`src/rtl/jk_ctrl_pkg.sv`:
```
// ---------------------------------------------------------------------------
// jk_ctrl_pkg
// Shared definitions for the JK sequencing controller: operation encodings,
// FSM state type and the default width of the count-length field.
// ---------------------------------------------------------------------------
package jk_ctrl_pkg;

    localparam int LEN_W_DEF = 8;

    typedef enum logic [2:0] {
        OP_NOP      = 3'd0,
        OP_CLEAR    = 3'd1,
        OP_SET      = 3'd2,
        OP_TOGGLE   = 3'd3,
        OP_LOAD     = 3'd4,
        OP_COUNT_UP = 3'd5,
        OP_COUNT_DN = 3'd6,
        OP_RSVD     = 3'd7
    } op_e;

    typedef enum logic [1:0] {
        S_IDLE = 2'd0,
        S_EXEC = 2'd1,
        S_DONE = 2'd2
    } state_e;

endpackage

```
`src/rtl/jk_ff_cell.sv`:
```
// ---------------------------------------------------------------------------
// jk_ff_cell
// One JK flip-flop with asynchronous active-low reset.
//   clk   : rising-edge clock
//   rst_n : asynchronous active-low reset (q -> 0)
//   j, k  : 00 hold, 01 reset, 10 set, 11 toggle
//   q     : stored bit
//   q_bar : complement of q
// ---------------------------------------------------------------------------
module jk_ff_cell (
    input  logic clk,
    input  logic rst_n,
    input  logic j,
    input  logic k,
    output logic q,
    output logic q_bar
);

    // NOTE: sequential state is written with non-blocking assignments so every
    // flop samples its inputs from before the edge, independent of block order.
    always_ff @(posedge clk or negedge rst_n) begin
        if (!rst_n) begin
            q <= 1'b0;
        end else begin
            case ({j, k})
                2'b01:   q <= 1'b0;
                2'b10:   q <= 1'b1;
                2'b11:   q <= ~q;
                default: q <= q;
            endcase
        end
    end

    assign q_bar = ~q;

endmodule

```
`src/rtl/jk_seq_ctrl.sv`:
```
// ---------------------------------------------------------------------------
// jk_seq_ctrl
// Command-driven controller that owns a bank of WIDTH JK flip-flops and
// generates their per-bit J/K drive: clear, set, toggle, load and multi-cycle
// up/down counting. Commands are accepted through a valid/ready handshake
// only while IDLE; a command runs in EXEC and completes through a one-cycle
// DONE state.
//
// Ports:
//   clk, rst_n : clock, asynchronous active-low reset
//   cmd_valid  : command offered
//   cmd_ready  : controller can accept (IDLE only)
//   cmd_op     : operation code (jk_ctrl_pkg::op_e)
//   cmd_data   : load value / toggle mask
//   cmd_len    : number of EXEC cycles for count ops (0 = one idle cycle)
//   q          : JK bank state
//   busy       : high in EXEC and DONE
//   done       : one-cycle pulse at command completion
//   wrap       : sticky, a count hit its bound during the current/last command
//
// Build option:
//   JK_SATURATE_EN : when defined, counts stop at their bound instead of
//                    wrapping; wrap still flags the first blocked cycle.
// ---------------------------------------------------------------------------
module jk_seq_ctrl
    import jk_ctrl_pkg::*;
#(
    parameter int WIDTH = 4,
    parameter int LEN_W = LEN_W_DEF
) (
    input  logic             clk,
    input  logic             rst_n,
    input  logic             cmd_valid,
    output logic             cmd_ready,
    input  logic [2:0]       cmd_op,
    input  logic [WIDTH-1:0] cmd_data,
    input  logic [LEN_W-1:0] cmd_len,
    output logic [WIDTH-1:0] q,
    output logic             busy,
    output logic             done,
    output logic             wrap
);

    state_e             state_q, state_d;
    op_e                op_q, op_d;
    logic [WIDTH-1:0]   data_q, data_d;
    logic [LEN_W-1:0]   rem_q, rem_d;
    logic               wrap_q, wrap_d;

    logic [WIDTH-1:0]   j_s, k_s;
    logic [WIDTH-1:0]   q_bits, qb_bits;
    logic [WIDTH-1:0]   up_en, dn_en;
    logic               at_top, at_bot;

    // JK register bank
    for (genvar g = 0; g < WIDTH; g++) begin : g_cell
        jk_ff_cell u_cell (
            .clk   (clk),
            .rst_n (rst_n),
            .j     (j_s[g]),
            .k     (k_s[g]),
            .q     (q_bits[g]),
            .q_bar (qb_bits[g])
        );
    end

    // Ripple enables for counting: bit i toggles when all lower bits are 1
    // (up) or all lower bits are 0 (down). Bit 0 always toggles.
    always_comb begin
        logic up_acc;
        logic dn_acc;
        up_acc = 1'b1;
        dn_acc = 1'b1;
        up_en  = '0;
        dn_en  = '0;
        for (int i = 0; i < WIDTH; i++) begin
            up_en[i] = up_acc;
            dn_en[i] = dn_acc;
            up_acc   = up_acc & q_bits[i];
            dn_acc   = dn_acc & qb_bits[i];
        end
    end

    assign at_top = &q_bits;
    assign at_bot = &qb_bits;

    // NOTE: every signal written here gets a default first, so no path through
    // the case statements can leave one unassigned and infer a latch.
    always_comb begin
        state_d = state_q;
        op_d    = op_q;
        data_d  = data_q;
        rem_d   = rem_q;
        wrap_d  = wrap_q;
        j_s     = '0;
        k_s     = '0;

        unique case (state_q)
            S_IDLE: begin
                if (cmd_valid) begin
                    state_d = S_EXEC;
                    op_d    = op_e'(cmd_op);
                    data_d  = cmd_data;
                    rem_d   = cmd_len;
                    wrap_d  = 1'b0;
                end
            end

            S_EXEC: begin
                state_d = S_DONE;
                unique case (op_q)
                    OP_CLEAR: begin
                        k_s = '1;
                    end
                    OP_SET: begin
                        j_s = '1;
                    end
                    OP_TOGGLE: begin
                        j_s = data_q;
                        k_s = data_q;
                    end
                    OP_LOAD: begin
                        j_s = data_q;
                        k_s = ~data_q;
                    end
                    OP_COUNT_UP, OP_COUNT_DN: begin
                        // rem_q == 0 only for a zero-length count: one
                        // EXEC cycle with no drive.
                        if (rem_q != '0) begin
                            if ((op_q == OP_COUNT_UP) ? at_top : at_bot) begin
                                wrap_d = 1'b1;
`ifdef JK_SATURATE_EN
                            end else begin
                                j_s = (op_q == OP_COUNT_UP) ? up_en : dn_en;
                                k_s = (op_q == OP_COUNT_UP) ? up_en : dn_en;
                            end
`else
                            end
                            j_s = (op_q == OP_COUNT_UP) ? up_en : dn_en;
                            k_s = (op_q == OP_COUNT_UP) ? up_en : dn_en;
`endif
                        end
                        if (rem_q > LEN_W'(1)) begin
                            state_d = S_EXEC;
                            rem_d   = rem_q - LEN_W'(1);
                        end
                    end
                    default: ; // NOP and reserved: no drive
                endcase
            end

            S_DONE: begin
                state_d = S_IDLE;
            end

            default: begin
                state_d = S_IDLE;
            end
        endcase
    end

    // NOTE: the latched command fields are a few flops, not a memory, so they
    // are reset along with the state for a fully known post-reset image.
    always_ff @(posedge clk or negedge rst_n) begin
        if (!rst_n) begin
            state_q <= S_IDLE;
            op_q    <= OP_NOP;
            data_q  <= '0;
            rem_q   <= '0;
            wrap_q  <= 1'b0;
        end else begin
            state_q <= state_d;
            op_q    <= op_d;
            data_q  <= data_d;
            rem_q   <= rem_d;
            wrap_q  <= wrap_d;
        end
    end

    assign cmd_ready = (state_q == S_IDLE);
    assign busy      = (state_q != S_IDLE);
    assign done      = (state_q == S_DONE);
    assign wrap      = wrap_q;
    assign q         = q_bits;

endmodule
```
`config.mk`:
```
export PLATFORM = asap7
export DESIGN_NAME = jk_seq_ctrl
export DESIGN_NICKNAME = d
export VERILOG_FILES = /design/src/rtl/jk_ctrl_pkg.sv /design/src/rtl/jk_ff_cell.sv /design/src/rtl/jk_seq_ctrl.sv
export SDC_FILE = /design/constraint.sdc
export NUM_CORES = 1
export LEC_CHECK = 0
export BUFFER_PORTS_ARGS = -buffer_cell BUFx2_ASAP7_75t_R
export CORE_MARGIN = 0.5
export CORE_UTILIZATION = 52
export CORNER = BC
export DETAILED_ROUTE_END_ITERATION = 8
export GPL_TIMING_DRIVEN = 0
export PLACE_DENSITY = 0.75
export SYNTH_ARGS = -nofsm -noshare
export SYNTH_HDL_FRONTEND = slang
export SYNTH_SLANG_ARGS = --single-unit
```
`constraint.sdc`:
```
# times in ps, capacitances in fF
create_clock -name clk -period 180 [get_ports clk]
set_clock_uncertainty 5 [all_clocks]
set_input_delay 0 -clock clk [delete_from_list [all_inputs] [get_ports clk]]
set_output_delay 0 -clock clk [all_outputs]
set_load 0.5 [all_outputs]
```
# Word-level counts from Yosys, hierarchy flattened
# Cells that the tools add are included.
classes:
  n_addsub: 1
  n_lt_le_gt_ge: 1
  eq_ne: 25
  muxes: 24
  bitwise_logic: 9
  n_reduce_logical: 15
ops:
  columns: ["operator", "count"]
  rows:
  - ["$mux W8", 3]
  - ["$eq A2 B2 Y1 const B", 9]
  - ["$mux W4", 4]
  - ["$pmux W4 S4", 1]
  - ["$pmux W8 S2", 1]
  - ["$pmux W1 S3", 4]
  - ["$pmux W4 S3", 1]
  - ["$reduce_and A4 Y1", 3]
  - ["$reduce_bool A3 Y1", 4]
  - ["$eq A2 B1 Y1 const B", 5]
  - ["$ne A2 B2 Y1 const B", 5]
  - ["$eq A3 B3 Y1 const B", 3]
  - ["$gt A8 B1 Y1 const B", 1]
  - ["$reduce_bool A8 Y1", 1]
  - ["$sub A8 B1 Y8 const B", 1]
  - ["$eq A3 B2 Y1 const B", 2]
  - ["$mux W2", 3]
  - ["$mux W1", 5]
  - ["$reduce_and A5 Y1", 1]
  - ["$and A1 B1 Y1", 4]
  - ["$not A1 Y1", 4]
  - ["$not A4 Y4", 1]
  - ["$pmux W2 S2", 1]
  - ["$reduce_bool A2 Y1", 2]
  - ["other kinds (5)", 6]
word_totals:
  reg_bits: 22
  input_bits: 18
  out_inout_bits: 8
  elab_cells: 84

# Depth between registers and ports, before layout
# Gate-level depths: netlist of run 1.
logic_depth:
  word_depth: 9
  depth_mapped: 7
  mapped_depth_nobuf: 5

# By module
# From an unflattened synthesis of run 1, not the netlist that was laid out.
unflattened:
  hier_cells: 165
  area_unflattened_um2: 21.301
modules_own_cells:
  columns: ["mod", "n_inst", "cells_per_inst", "area_per_inst_um2", "seq_area_each_um2"]
  rows:
  - ["jk_seq_ctrl", 1, 145, 18.677, 6.823]
  - ["jk_ff_cell", 4, 5, 0.656, 0.379]

# Worst setup path after synthesis of run 1
# No wires, ideal clock.
synth_path:
  path_type: "register to register"
  startpoint: "reg op_q[0]"
  endpoint: "reg rem_q[1]"
  setup_ps: 15.4
  t_arrival_ps: 182.1
  required_time_ps: 159.6
  slack_ps: -22.4
  path_stages_with_launch: 7
  path_buffers: 1
  synth_period_minus_slack_ps: 202.4
  path_cell_list: "DFFASRHQNx1 XNOR2x1 OR4x1 OAI21x1 BUFx6f OAI21x1 AOI22x1"
synth_between:
  elab_chain_cells: 4
  elab_cells_between_ends: 5
  classes_between: "eq/ne: 3; reduce/logical: 2"
synth_rtl:
  columns: ["item", "line_no", "text"]
  rows:
  - ["start, declared", "jk_seq_ctrl.sv:45", "op_e op_q, op_d;"]
  - ["start signal, assigned", "jk_seq_ctrl.sv:173", "op_q <= op_d;"]
  - ["$eq A3 B3 Y1", "jk_seq_ctrl.sv:111", "unique case (op_q)"]
  - ["$reduce_or A2 Y1 *", "jk_seq_ctrl.sv:111", null]
  - ["$ne A2 B2 Y1 (no source line) *", null, null]
  - ["$reduce_and A4 Y1 (no source line) *", null, null]
  - ["end signal, assigned", "jk_seq_ctrl.sv:175", "rem_q <= rem_d;"]
  - ["end, declared", "jk_seq_ctrl.sv:47", "logic [LEN_W-1:0] rem_q, rem_d;"]
# Every way passes the cells marked *; elsewhere a longest branch is shown, timed or not.
# A chain may end at the register's enable or synchronous reset.

# Worst setup path in the final report of run 1
layout_path:
  startpoint: "reg op_q[1]"
  endpoint: "reg rem_q[4]"
# The elaborated chain is that of the path after synthesis.

==> reports/metrics.yaml, run 1 <==
status: "finished, violations left"
violations: "negative hold slack, negative setup slack"
coreArea_sq_um: 43.04
ys.flop_type: "DFFASRHQNx1"
gp_congestion: 0.4831
initial_core_util_pct: 54.81
final_util_pct: 78.73
place_inst: 271
yosysTopAreaCell: "DFFASRHQNx1"
ff2ff_path_depth: 7
final_cell_mix: "77 x BUFx2, 28 x BUFx3, 22 x DFFASRHQNx1, 22 x TIEHIx1, 20 x INVx1"
grt_overflow: 0
dpl.hpwl_um: 337.1
synth_area_sq_um: 23.59
grt_pass1_vias: 2008
via_per_inst: 6.307
start_kind: "flop"
ant_nets: 0
yosysUniqueCellTypes: 38
syn2layout_area_growth_pct: 43.64
vias: 2157
ys_seq_elements: 22
power_density_nw_per_um2: 46690
fill_cells: 215
die_w_um: 7.735
h-tree-depth: 1
route.detailed.drc: 0
setup_viol: 12
netlist.area_leader.share_pct: 35.35
grt_setup_unrepaired: "yes"
cts.reportedPaths.clkPinSlew_ps: 28
crit_arrival_ps: 213
startpoint: "op_q[1]$_DFFE_PN0P_"
diodes: 0
grt_max_degree: 23
critPathMaxFanout: 6
cts_root_buf: "BUFx2"
drtPass1Iterations: 3
power_leakage_nw: 18.31
wl_per_cell_um: 1.547
peakVddDrop_uv: 9707
mostFrequentLayoutCell: "BUFx2"
hold_viol: 5
fin_cells: 342
cts_tree: "built"
grt_first_pass_wirelength_um: 842
fin_crit_ps: 194.2
synth_area_leaders: "DFFASRHQNx1 35%, AO21x1 7.0%, AND2x2 4.8%, INVx1 4.4%, OA211x2 4.4%"
reg2reg_slack_ps: -14
routed_wl_um: 529
cts_made_buffers: 3
required_ps: 198
die_h_um: 7.735
clockBufferDepth: 2
drive_gt1_share_pct: 53.06
drt_iter0_markers: 33
timing.rr.end: "rem_q[4]$_DFFE_PN0P_"
yosysWarnings: 1
syn_inst: 177
grt_util_all_layers_pct: 11.27
maxCapViolCount: 0
r2r_start: "op_q[1]$_DFFE_PN0P_"
syn_area_per_cell_sq_um: 0.1333
clkLatencyLatePin_ps: 35
final_max_slew_viol_count: 0
layout_setup_ws_ps: -14.24
ioPinCount: 26
nets: 314
hold_class: "input pin to asynchronous set/reset pin"
portBuffers: 25
relSlewSlack_pct: 75.99
cts.sinks: 22
synth_async_sr_flop_share_pct: 100.0
rows: 24
fin_crit_sh_pct: 107.9
crit_type: "flop to flop"
worst_pin_slew_ps: 76.83
die_area_sq_um: 59.83
ys_seq_area_share_pct: 35.35
fmax_mhz: 5148
end_kind: "flop"
holdWs_ps: -2.240
==> layout make-up <==
cell class	count	area, sq um	area share [%]
Tap cell	48	1.400	4.131
Inverter	24	1.137	3.356
Buffer	15	1.371	4.045
Multi-Input combinational cell	115	13.11	38.68
Sequential cell	22	8.340	24.61
Timing Repair Buffer	93	7.348	21.69
Tie cell	22	0.9623	2.840
Clock buffer	3	0.2187	0.6454
==> cells in the mapped netlist (all sizes together), types with 2 or more instances <==
| library cell | n |
|---|---|
| BUF | 15 |
| OR3 | 4 |
| OA211 | 9 |
| NAND2 | 8 |
| AOI22 | 3 |
| AND3 | 11 |
| OAI21 | 7 |
| AOI21 | 8 |
| INV | 24 |
| AO221 | 2 |
| AO22 | 2 |
| OAI22 | 4 |
| DFFASRHQN | 22 |
| AND4 | 2 |
| AO21 | 19 |
| AOI211 | 2 |
| AND5 | 2 |
| OA21 | 3 |
| AND2 | 15 |
| NOR2 | 2 |
| AO32 | 3 |
| XNOR2 | 2 |
==> worst max-delay path, stage by stage, from the launching register on <==
cell and delay, ps:
DFFASRHQNx1 47, BUFx6f 18, XNOR2x1 17, OR4x1 31, BUFx3 17, OAI21x1 13
OA211x2 22, AO21x1 12
==> registers in the layout, summed over array words and instances (netlist names) <==
name and flops:
g_cell.u_cell.q 4, data_q 4, rem_q 8, op_q 3
wrap 1, state_q 2
==> routing by layer <==
metal	wire length, um	GRT usage (%)	up-vias
M4	44	1.784	13
M7	0	0	-
M6	0	0	0
M1	-	-	831
M2	194	26.29	1196
M5	6	1.723	0
M3	285	24.46	117
==> timing repair <==
action | in CTS | in global routing
hold buffers | 41 | 0
setup endpoints to repair | 12 | 14
pin swaps | 10 | 8
setup buffers | 15 | 13
endpoints found under the hold margin | 37 | 0
resized for setup | 7 | 7
==> stage by stage <==
stage	hold WS, ps	setup slack, ps	total power [mW]	TNS [ps]	area, sq um
after floorplan	-21.90	-22.24	1.123	-130.4	24.51
after global placement	7.040	-34.48	1.229	-246.5	27.73
after detailed placement	7.050	-35.21	1.241	-256.2	27.73
after CTS	0.8627	-10.09	1.471	-59.99	32.51
after global routing	0.1831	-16.33	1.628	-133.9	33.88
final	-2.240	-14.24	1.582	-92.15	33.88
==> worst max path at each step <==
stage	slack, ps	cells past startpoint	endpoint
after detailed placement	-35	6	rem_q[1]$_DFFE_PN0P_
after CTS	-10	7	rem_q[4]$_DFFE_PN0P_
after floorplan	-22	6	rem_q[1]$_DFFE_PN0P_
after global placement	-34	6	rem_q[1]$_DFFE_PN0P_
final	-14	7	rem_q[4]$_DFFE_PN0P_
after global routing	-16	7	rem_q[4]$_DFFE_PN0P_
==> power by group <==
| group | switching [mW] | internal, mW |
|---|---|---|
| clock | 0.0564 | 0.0229 |
| sequential | 0.0672 | 0.306 |
| combinational | 0.540 | 0.589 |
| total | 0.664 | 0.918 |
==> logic make-up after synthesis <==
kind of cell	count (synthesis)	synth area share [%]
compound gates	65	32.76
xor+xnor	2	1.422
simple gates	48	20.27
buf+inv	39	10.01
flops	22	35.35
other cells	1	0.1854
Note: power is estimated with default switching activity, not from simulation.
==> run 2, diff against run 1 <==
- RECOVER_POWER: unset -> 100
==> reports/metrics.yaml, run 2 (same netlist as run 1, synthesis figures left out) <==
route.detailed.drc: 0  # unchanged
grt_pass1_vias: 2008  # unchanged
p_int_uw: 914.0  # was 917.9 uW
place_area_sq_um: 27.73  # unchanged
grt_util_all_layers_pct: 11.27  # unchanged
grt_first_pass_wirelength_um: 842  # unchanged
cts.sinks: 22  # unchanged
start_kind: "flop"  # unchanged
layout_setup_ws_ps: -14.12  # was -14.24 ps
stdcell_area_sq_um: 33.83  # was 33.88 sq um
die_w_um: 7.735  # unchanged
switching_power_uw: 661.8  # was 664.1 uW
cp_num_buf_inv: 2  # unchanged
hold_class: "input pin to asynchronous set/reset pin"  # unchanged
holdWs_ps: -2.154  # was -2.240 ps
fin_crit_sh_pct: 107.8  # was 107.9%
fmax_mhz: 5151  # was 5148 MHz
via_per_inst: 6.272  # was 6.307
dpl.hpwl_um: 337.1  # unchanged
h-tree-depth: 1  # unchanged
cts_tree: "built"  # unchanged
final_cell_mix: "77 x BUFx2, 28 x BUFx3, 22 x DFFASRHQNx1, 22 x TIEHIx1, 20 x INVx1"  # unchanged
switching_share_pct: 42.00  # was 41.98%
drive_gt1_share_pct: 53.06  # unchanged
gp_congestion: 0.4831  # unchanged
maxCapViolCount: 0  # unchanged
setup_viol: 12  # unchanged
drtPass1Iterations: 2  # was 3
top_register: "rem_q"  # unchanged
cts.reportedPaths.clkPinSlew_ps: 28  # about the same
critPathMaxFanout: 6  # unchanged
peakVddDrop_uv: 9660  # was 9707 uV
grt_overflow: 0  # unchanged
portBuffers: 25  # unchanged
clkPwrFrac_pct: 5.0  # about the same
initial_core_util_pct: 54.81  # unchanged
nets: 314  # unchanged
vias: 2145  # was 2157
cpMaxStageDelayCell: "DFFASRHQNx1"  # unchanged
ant_nets: 0  # unchanged
die_area_sq_um: 59.83  # unchanged
fin_crit_ps: 194.1  # was 194.2 ps
syn2layout_area_growth_pct: 43.39  # was 43.64%
crit_type: "flop to flop"  # unchanged
routed_wl_um: 529  # unchanged
end_kind: "flop"  # unchanged
power_density_nw_per_um2: 46590  # was 46690 nW/um^2
clkLatencyLatePin_ps: 35  # about the same
clockBufferDepth: 2  # unchanged
path_delay_family: "flip-flops"  # unchanged
crit_arrival_ps: 212  # was 213 ps
violations: "negative hold slack, negative setup slack"  # unchanged
cts_root_buf: "BUFx2"  # unchanged
worst_pin_slew_ps: 78.42  # was 76.83 ps
power_leakage_nw: 18.20  # was 18.31 nW
grt_setup_unrepaired: "yes"  # unchanged
rows: 24  # unchanged
diodes: 0  # unchanged
wl_per_cell_um: 1.547  # unchanged
coreArea_sq_um: 43.04  # unchanged
combinationalPowerShare_pct: 71.3  # was 71.4%
final_max_slew_viol_count: 0  # unchanged
critical_path.cell_chain: "BUFx6f -> XNOR2x1 -> OR4x1 -> BUFx3 -> OAI21x1 -> OA211x2 -> AO21x1"  # unchanged
hold_viol: 5  # unchanged
die_h_um: 7.735  # unchanged
relSlewSlack_pct: 75.49  # was 75.99%
p_seq_share_pct: 23.7  # was 23.6%
drt_iter0_markers: 34  # was 33
cpPeakStageDelay_ps: 47  # about the same
largest_reg_flops: 8  # unchanged
ioPinCount: 26  # unchanged
grt_max_degree: 23  # unchanged
mostFrequentLayoutCell: "BUFx2"  # unchanged
reg_top3: "rem_q (8), data_q (4), g_cell.u_cell.q (4)"  # unchanged
status: "finished, violations left"  # unchanged
required_ps: 198  # about the same
fill_cells: 216  # was 215
cts_made_buffers: 3  # unchanged
-- run 2: final cells by class --
type,count,area (sq um),share of cell area [%]
tie cells,22,0.9623,2.845
plain buffers,15,1.371,4.052
inverters,24,1.137,3.362
multi-input cells,115,13.05,38.58
repair buffers,93,7.348,21.72
flip-flops and latches,22,8.340,24.66
well taps,48,1.400,4.138
clock buffers,3,0.2187,0.6466
-- run 2: what timing repair did --
item | CTS | global route
pin swaps | 10 | 8
resized for setup | 7 | 7
gates cloned | 0 | 0
endpoints found under the setup margin | 12 | 14
setup buffers | 15 | 13
hold buffers | 41 | 0
endpoints found under the hold margin | 37 | 0
-- run 2: layer usage --
| layer | vias to the layer above | share of wire [%] | wire (um) | GRT usage (%) |
|---|---|---|---|---|
| M7 | - | 0 | 0 | 0 |
| M6 | 0 | 0 | 0 | 0 |
| M5 | 0 | 1.1 | 6 | 1.723 |
| M4 | 14 | 8.5 | 45 | 1.784 |
| M3 | 122 | 54 | 284 | 24.46 |
| M2 | 1178 | 36 | 192 | 26.29 |
| M1 | 831 | - | - | - |
-- run 2: worst paths after layout --
kind	slack, ps	start	to	cells after the start
max	-14	op_q[1]$_DFFE_PN0P_	rem_q[4]$_DFFE_PN0P_	7
min	-2	rst_n	g_cell[2].u_cell.q$_DFFE_PN0P_	4
max reg2reg	-14	op_q[1]$_DFFE_PN0P_	rem_q[4]$_DFFE_PN0P_	7
min reg2reg	34	wrap$_DFFE_PN0P_	wrap$_DFFE_PN0P_	1
max in group asynchronous	150	rst_n	data_q[2]$_DFFE_PN0P_	4
min in group clk	2	cmd_len[4]	rem_q[4]$_DFFE_PN0P_	4
-- run 2: power by group through the flow --
stage               Sequential [mW]  Combinational [mW]  Clock (mW)
global route                  0.378                1.16      0.0838
global placement              0.391               0.837           0
finish                        0.373                1.12      0.0789
detailed placement            0.393               0.848           0
CTS                           0.375                1.02      0.0790
floorplan                     0.383               0.740           0
-- run 2: tightest hold or removal path: cells and delay by family --
| kind | cells | cell delay [ps] |
|---|---|---|
| buffers and inverters | 4 | 66 |
-- run 2: per-stage QoR --
step                util, %  worst slack (ps)  instances  power (mW)  TNS [ps]
detailed placement    64.43            -35.21        271       1.241    -256.2
CTS                   75.54            -10.09        330       1.471    -59.99
floorplan                 -            -22.24        198       1.123    -130.4
global route          78.59            -16.33        342       1.623    -133.9
global placement      64.43            -34.48        271       1.229    -246.5
finish                78.59            -14.12        342       1.576    -91.05
==> run 3, diff against run 2 <==
- CORE_UTILIZATION: 52 -> 60
- HOLD_SLACK_MARGIN: unset -> 10.0
- PLACE_DENSITY: 0.75 -> 0.81
- clock period: 180 -> 250 ps (I/O delays scaled with it)
==> reports/metrics.yaml, run 3 (same netlist as run 1, synthesis figures left out) <==
clockBufferDepth: 2  # unchanged
diodes: 0  # unchanged
top_register: "rem_q"  # unchanged
place_area_sq_um: 27.67  # was 27.73 sq um
fmax_mhz: 4108  # was 5151 MHz
final_cell_mix: "102 x BUFx2, 24 x INVx1, 22 x DFFASRHQNx1, 22 x TIEHIx1, 19 x AO21x1"  # was 77 x BUFx2, 28 x BUFx3, 22 x DFFASRHQNx1, 22 x TIEHIx1, 20 x INVx1
power_leakage_nw: 16.51  # was 18.20 nW
wl_per_cell_um: 1.563  # was 1.547 um
p_seq_share_pct: 26.5  # was 23.7%
die_h_um: 7.270  # was 7.735 um
fin_crit_sh_pct: 97.36  # was 107.8%
drtPass1Iterations: 2  # unchanged
fin_crit_ps: 243.4  # was 194.1 ps
clkLatencyLatePin_ps: 35  # about the same
crit_type: "flop to flop"  # unchanged
end_kind: "flop"  # unchanged
p_int_uw: 591.6  # was 914.0 uW
peakVddDrop_uv: 10350  # was 9660 uV
rows: 23  # was 24
ioPinCount: 26  # unchanged
crit_arrival_ps: 262  # was 212 ps
largest_reg_flops: 8  # unchanged
clkPwrFrac_pct: 5.4  # was 5.0%
worst_pin_slew_ps: 74.86  # was 78.42 ps
cp_num_buf_inv: 4  # was 2
cts.sinks: 22  # unchanged
place_inst: 269  # was 271
gp_congestion: 0.4926  # was 0.4831
portBuffers: 25  # unchanged
r2r_start: "op_q[1]$_DFFE_PN0P_"  # unchanged
relSlewSlack_pct: 76.60  # was 75.49%
crit_end: "rem_q[0]$_DFFE_PN0P_"  # was rem_q[4]$_DFFE_PN0P_
grt_overflow: 0  # unchanged
hold_viol: 0  # was 5
critPathMaxFanout: 10  # was 6
grt_max_degree: 23  # unchanged
worst-path-stages: 9  # was 7
nets: 310  # was 314
drive_gt1_share_pct: 49.31  # was 53.06%
hold_class: "input pin to asynchronous set/reset pin"  # unchanged
wl_m4_um: 65  # was 45 um
cpMaxStageDelayCell: "DFFASRHQNx1"  # unchanged
dpl.hpwl_um: 333.4  # was 337.1 um
ant_nets: 0  # unchanged
cpPeakStageDelay_ps: 46  # was 47 ps
cts.reportedPaths.clkPinSlew_ps: 27  # was 28 ps
drt_iter0_markers: 51  # was 34
coreArea_sq_um: 38.56  # was 43.04 sq um
mostFrequentLayoutCell: "BUFx2"  # unchanged
required_ps: 268  # was 198 ps
cts_made_buffers: 3  # unchanged
h-tree-depth: 1  # unchanged
path_delay_family: "buffers and inverters"  # was flip-flops
grt_setup_unrepaired: "no"  # was yes
start_kind: "flop"  # unchanged
fill_cells: 174  # was 216
combinationalPowerShare_pct: 68.1  # was 71.3%
power_density_nw_per_um2: 32350  # was 46590 nW/um^2
ff2ff_path_depth: 9  # was 7
grt_util_all_layers_pct: 13.24  # was 11.27%
fin_cells: 336  # was 342
stdcell_area_sq_um: 32.29  # was 33.83 sq um
via_per_inst: 6.435  # was 6.272
die_area_sq_um: 52.85  # was 59.83 sq um
grt_first_pass_wirelength_um: 848  # was 842 um
initial_core_util_pct: 61.17  # was 54.81%
syn2layout_area_growth_pct: 36.90  # was 43.39%
critical_path.cell_chain: "BUFx6f -> XNOR2x1 -> OR4x1 -> OAI21x1 -> BUFx6f -> OAI21x1 -> BUFx2 -> AOI22x1 -> BUFx2"  # was BUFx6f -> XNOR2x1 -> OR4x1 -> BUFx3 -> OAI21x1 -> OA211x2 -> AO21x1
reg_top3: "rem_q (8), data_q (4), g_cell.u_cell.q (4)"  # unchanged
switching_power_uw: 453.1  # was 661.8 uW
startpoint: "op_q[1]$_DFFE_PN0P_"  # unchanged
route.detailed.drc: 0  # unchanged
final_max_slew_viol_count: 0  # unchanged
vias: 2162  # was 2145
routed_wl_um: 525  # was 529 um
maxCapViolCount: 0  # unchanged
timing.rr.end: "rem_q[0]$_DFFE_PN0P_"  # was rem_q[4]$_DFFE_PN0P_
holdWs_ps: 11.33  # was -2.154 ps
die_w_um: 7.270  # was 7.735 um
switching_share_pct: 43.37  # was 42.00%
dr_wl_m3_um: 272  # was 284 um
cts_tree: "built"  # unchanged
setup_viol: 0  # was 12
wl_m2_um: 178  # was 192 um
reg2reg_slack_ps: 7  # was -14 ps
status: "completed"  # was finished, violations left
grt_pass1_vias: 1949  # was 2008
cts_root_buf: "BUFx2"  # unchanged
setup_tns_ps: 0  # was -91.05 ps
[run 3: timing repair]
action                                  4_1_cts  5_1_grt
hold buffers                                 61        0
endpoints found under the setup margin        0        1
setup buffers                                 0        3
resized for setup                             0        0
endpoints found under the hold margin        38        0
[run 3: per-stage QoR]
| stage | utilization [%] | total power [mW] | setup slack, ps |
|---|---|---|---|
| 2_1_floorplan | - | 0.8081 | 47.57 |
| 3_3_place_gp | 71.76 | 0.8820 | 38.76 |
| 3_5_place_dp | 71.76 | 0.8940 | 36.05 |
| 4_1_cts | 83.86 | 1.026 | 7.017 |
| 5_1_grt | 83.74 | 1.071 | 1.951 |
| 6_report | 83.74 | 1.045 | 6.600 |
[run 3: power groups by stage]
stage	clock, mW	sequential [mW]	combinational [mW]
6_report	0.0566	0.277	0.712
5_1_grt	0.0590	0.279	0.733
4_1_cts	0.0559	0.280	0.691
3_5_place_dp	0	0.284	0.610
3_3_place_gp	0	0.281	0.601
2_1_floorplan	0	0.276	0.532
[run 3: worst min-delay path by stage]
stage	end	slack (ps)	cells past startpoint	start
after floorplan	data_q[0]$_DFFE_PN0P_	-22	0	rst_n
after global placement	rem_q[2]$_DFFE_PN0P_	6	1	rst_n
after detailed placement	rem_q[2]$_DFFE_PN0P_	6	1	rst_n
after CTS	wrap$_DFFE_PN0P_	11	5	cmd_valid
after global routing	rem_q[2]$_DFFE_PN0P_	13	5	rst_n
final	rem_q[2]$_DFFE_PN0P_	11	5	rst_n
[run 3: final cells by class]
class	count	area, sq um	share of cell area [%]
inverter	24	1.050	3.251
tap	46	1.341	4.153
clock buffer	3	0.2187	0.6772
buffer	15	1.312	4.063
sequential	22	8.340	25.82
timing repair buffer	89	6.517	20.18
multi-input combinational	115	12.55	38.87
tie	22	0.9623	2.980
[run 3: per-layer routing]
| metal | up-vias | GRT usage [%] | share of wire, % |
|---|---|---|---|
| M3 | 188 | 28.12 | 52 |
| M5 | 0 | 2.703 | 1.7 |
| M4 | 18 | 2.219 | 12 |
| M1 | 823 | - | - |
| M6 | 0 | 0 | 0 |
| M7 | - | 0 | 0 |
| M2 | 1133 | 31.46 | 34 |
[run 3: tightest hold or removal path: cells and delay by family]
family	cells	cell delay (ps)
buffers and inverters	5	79
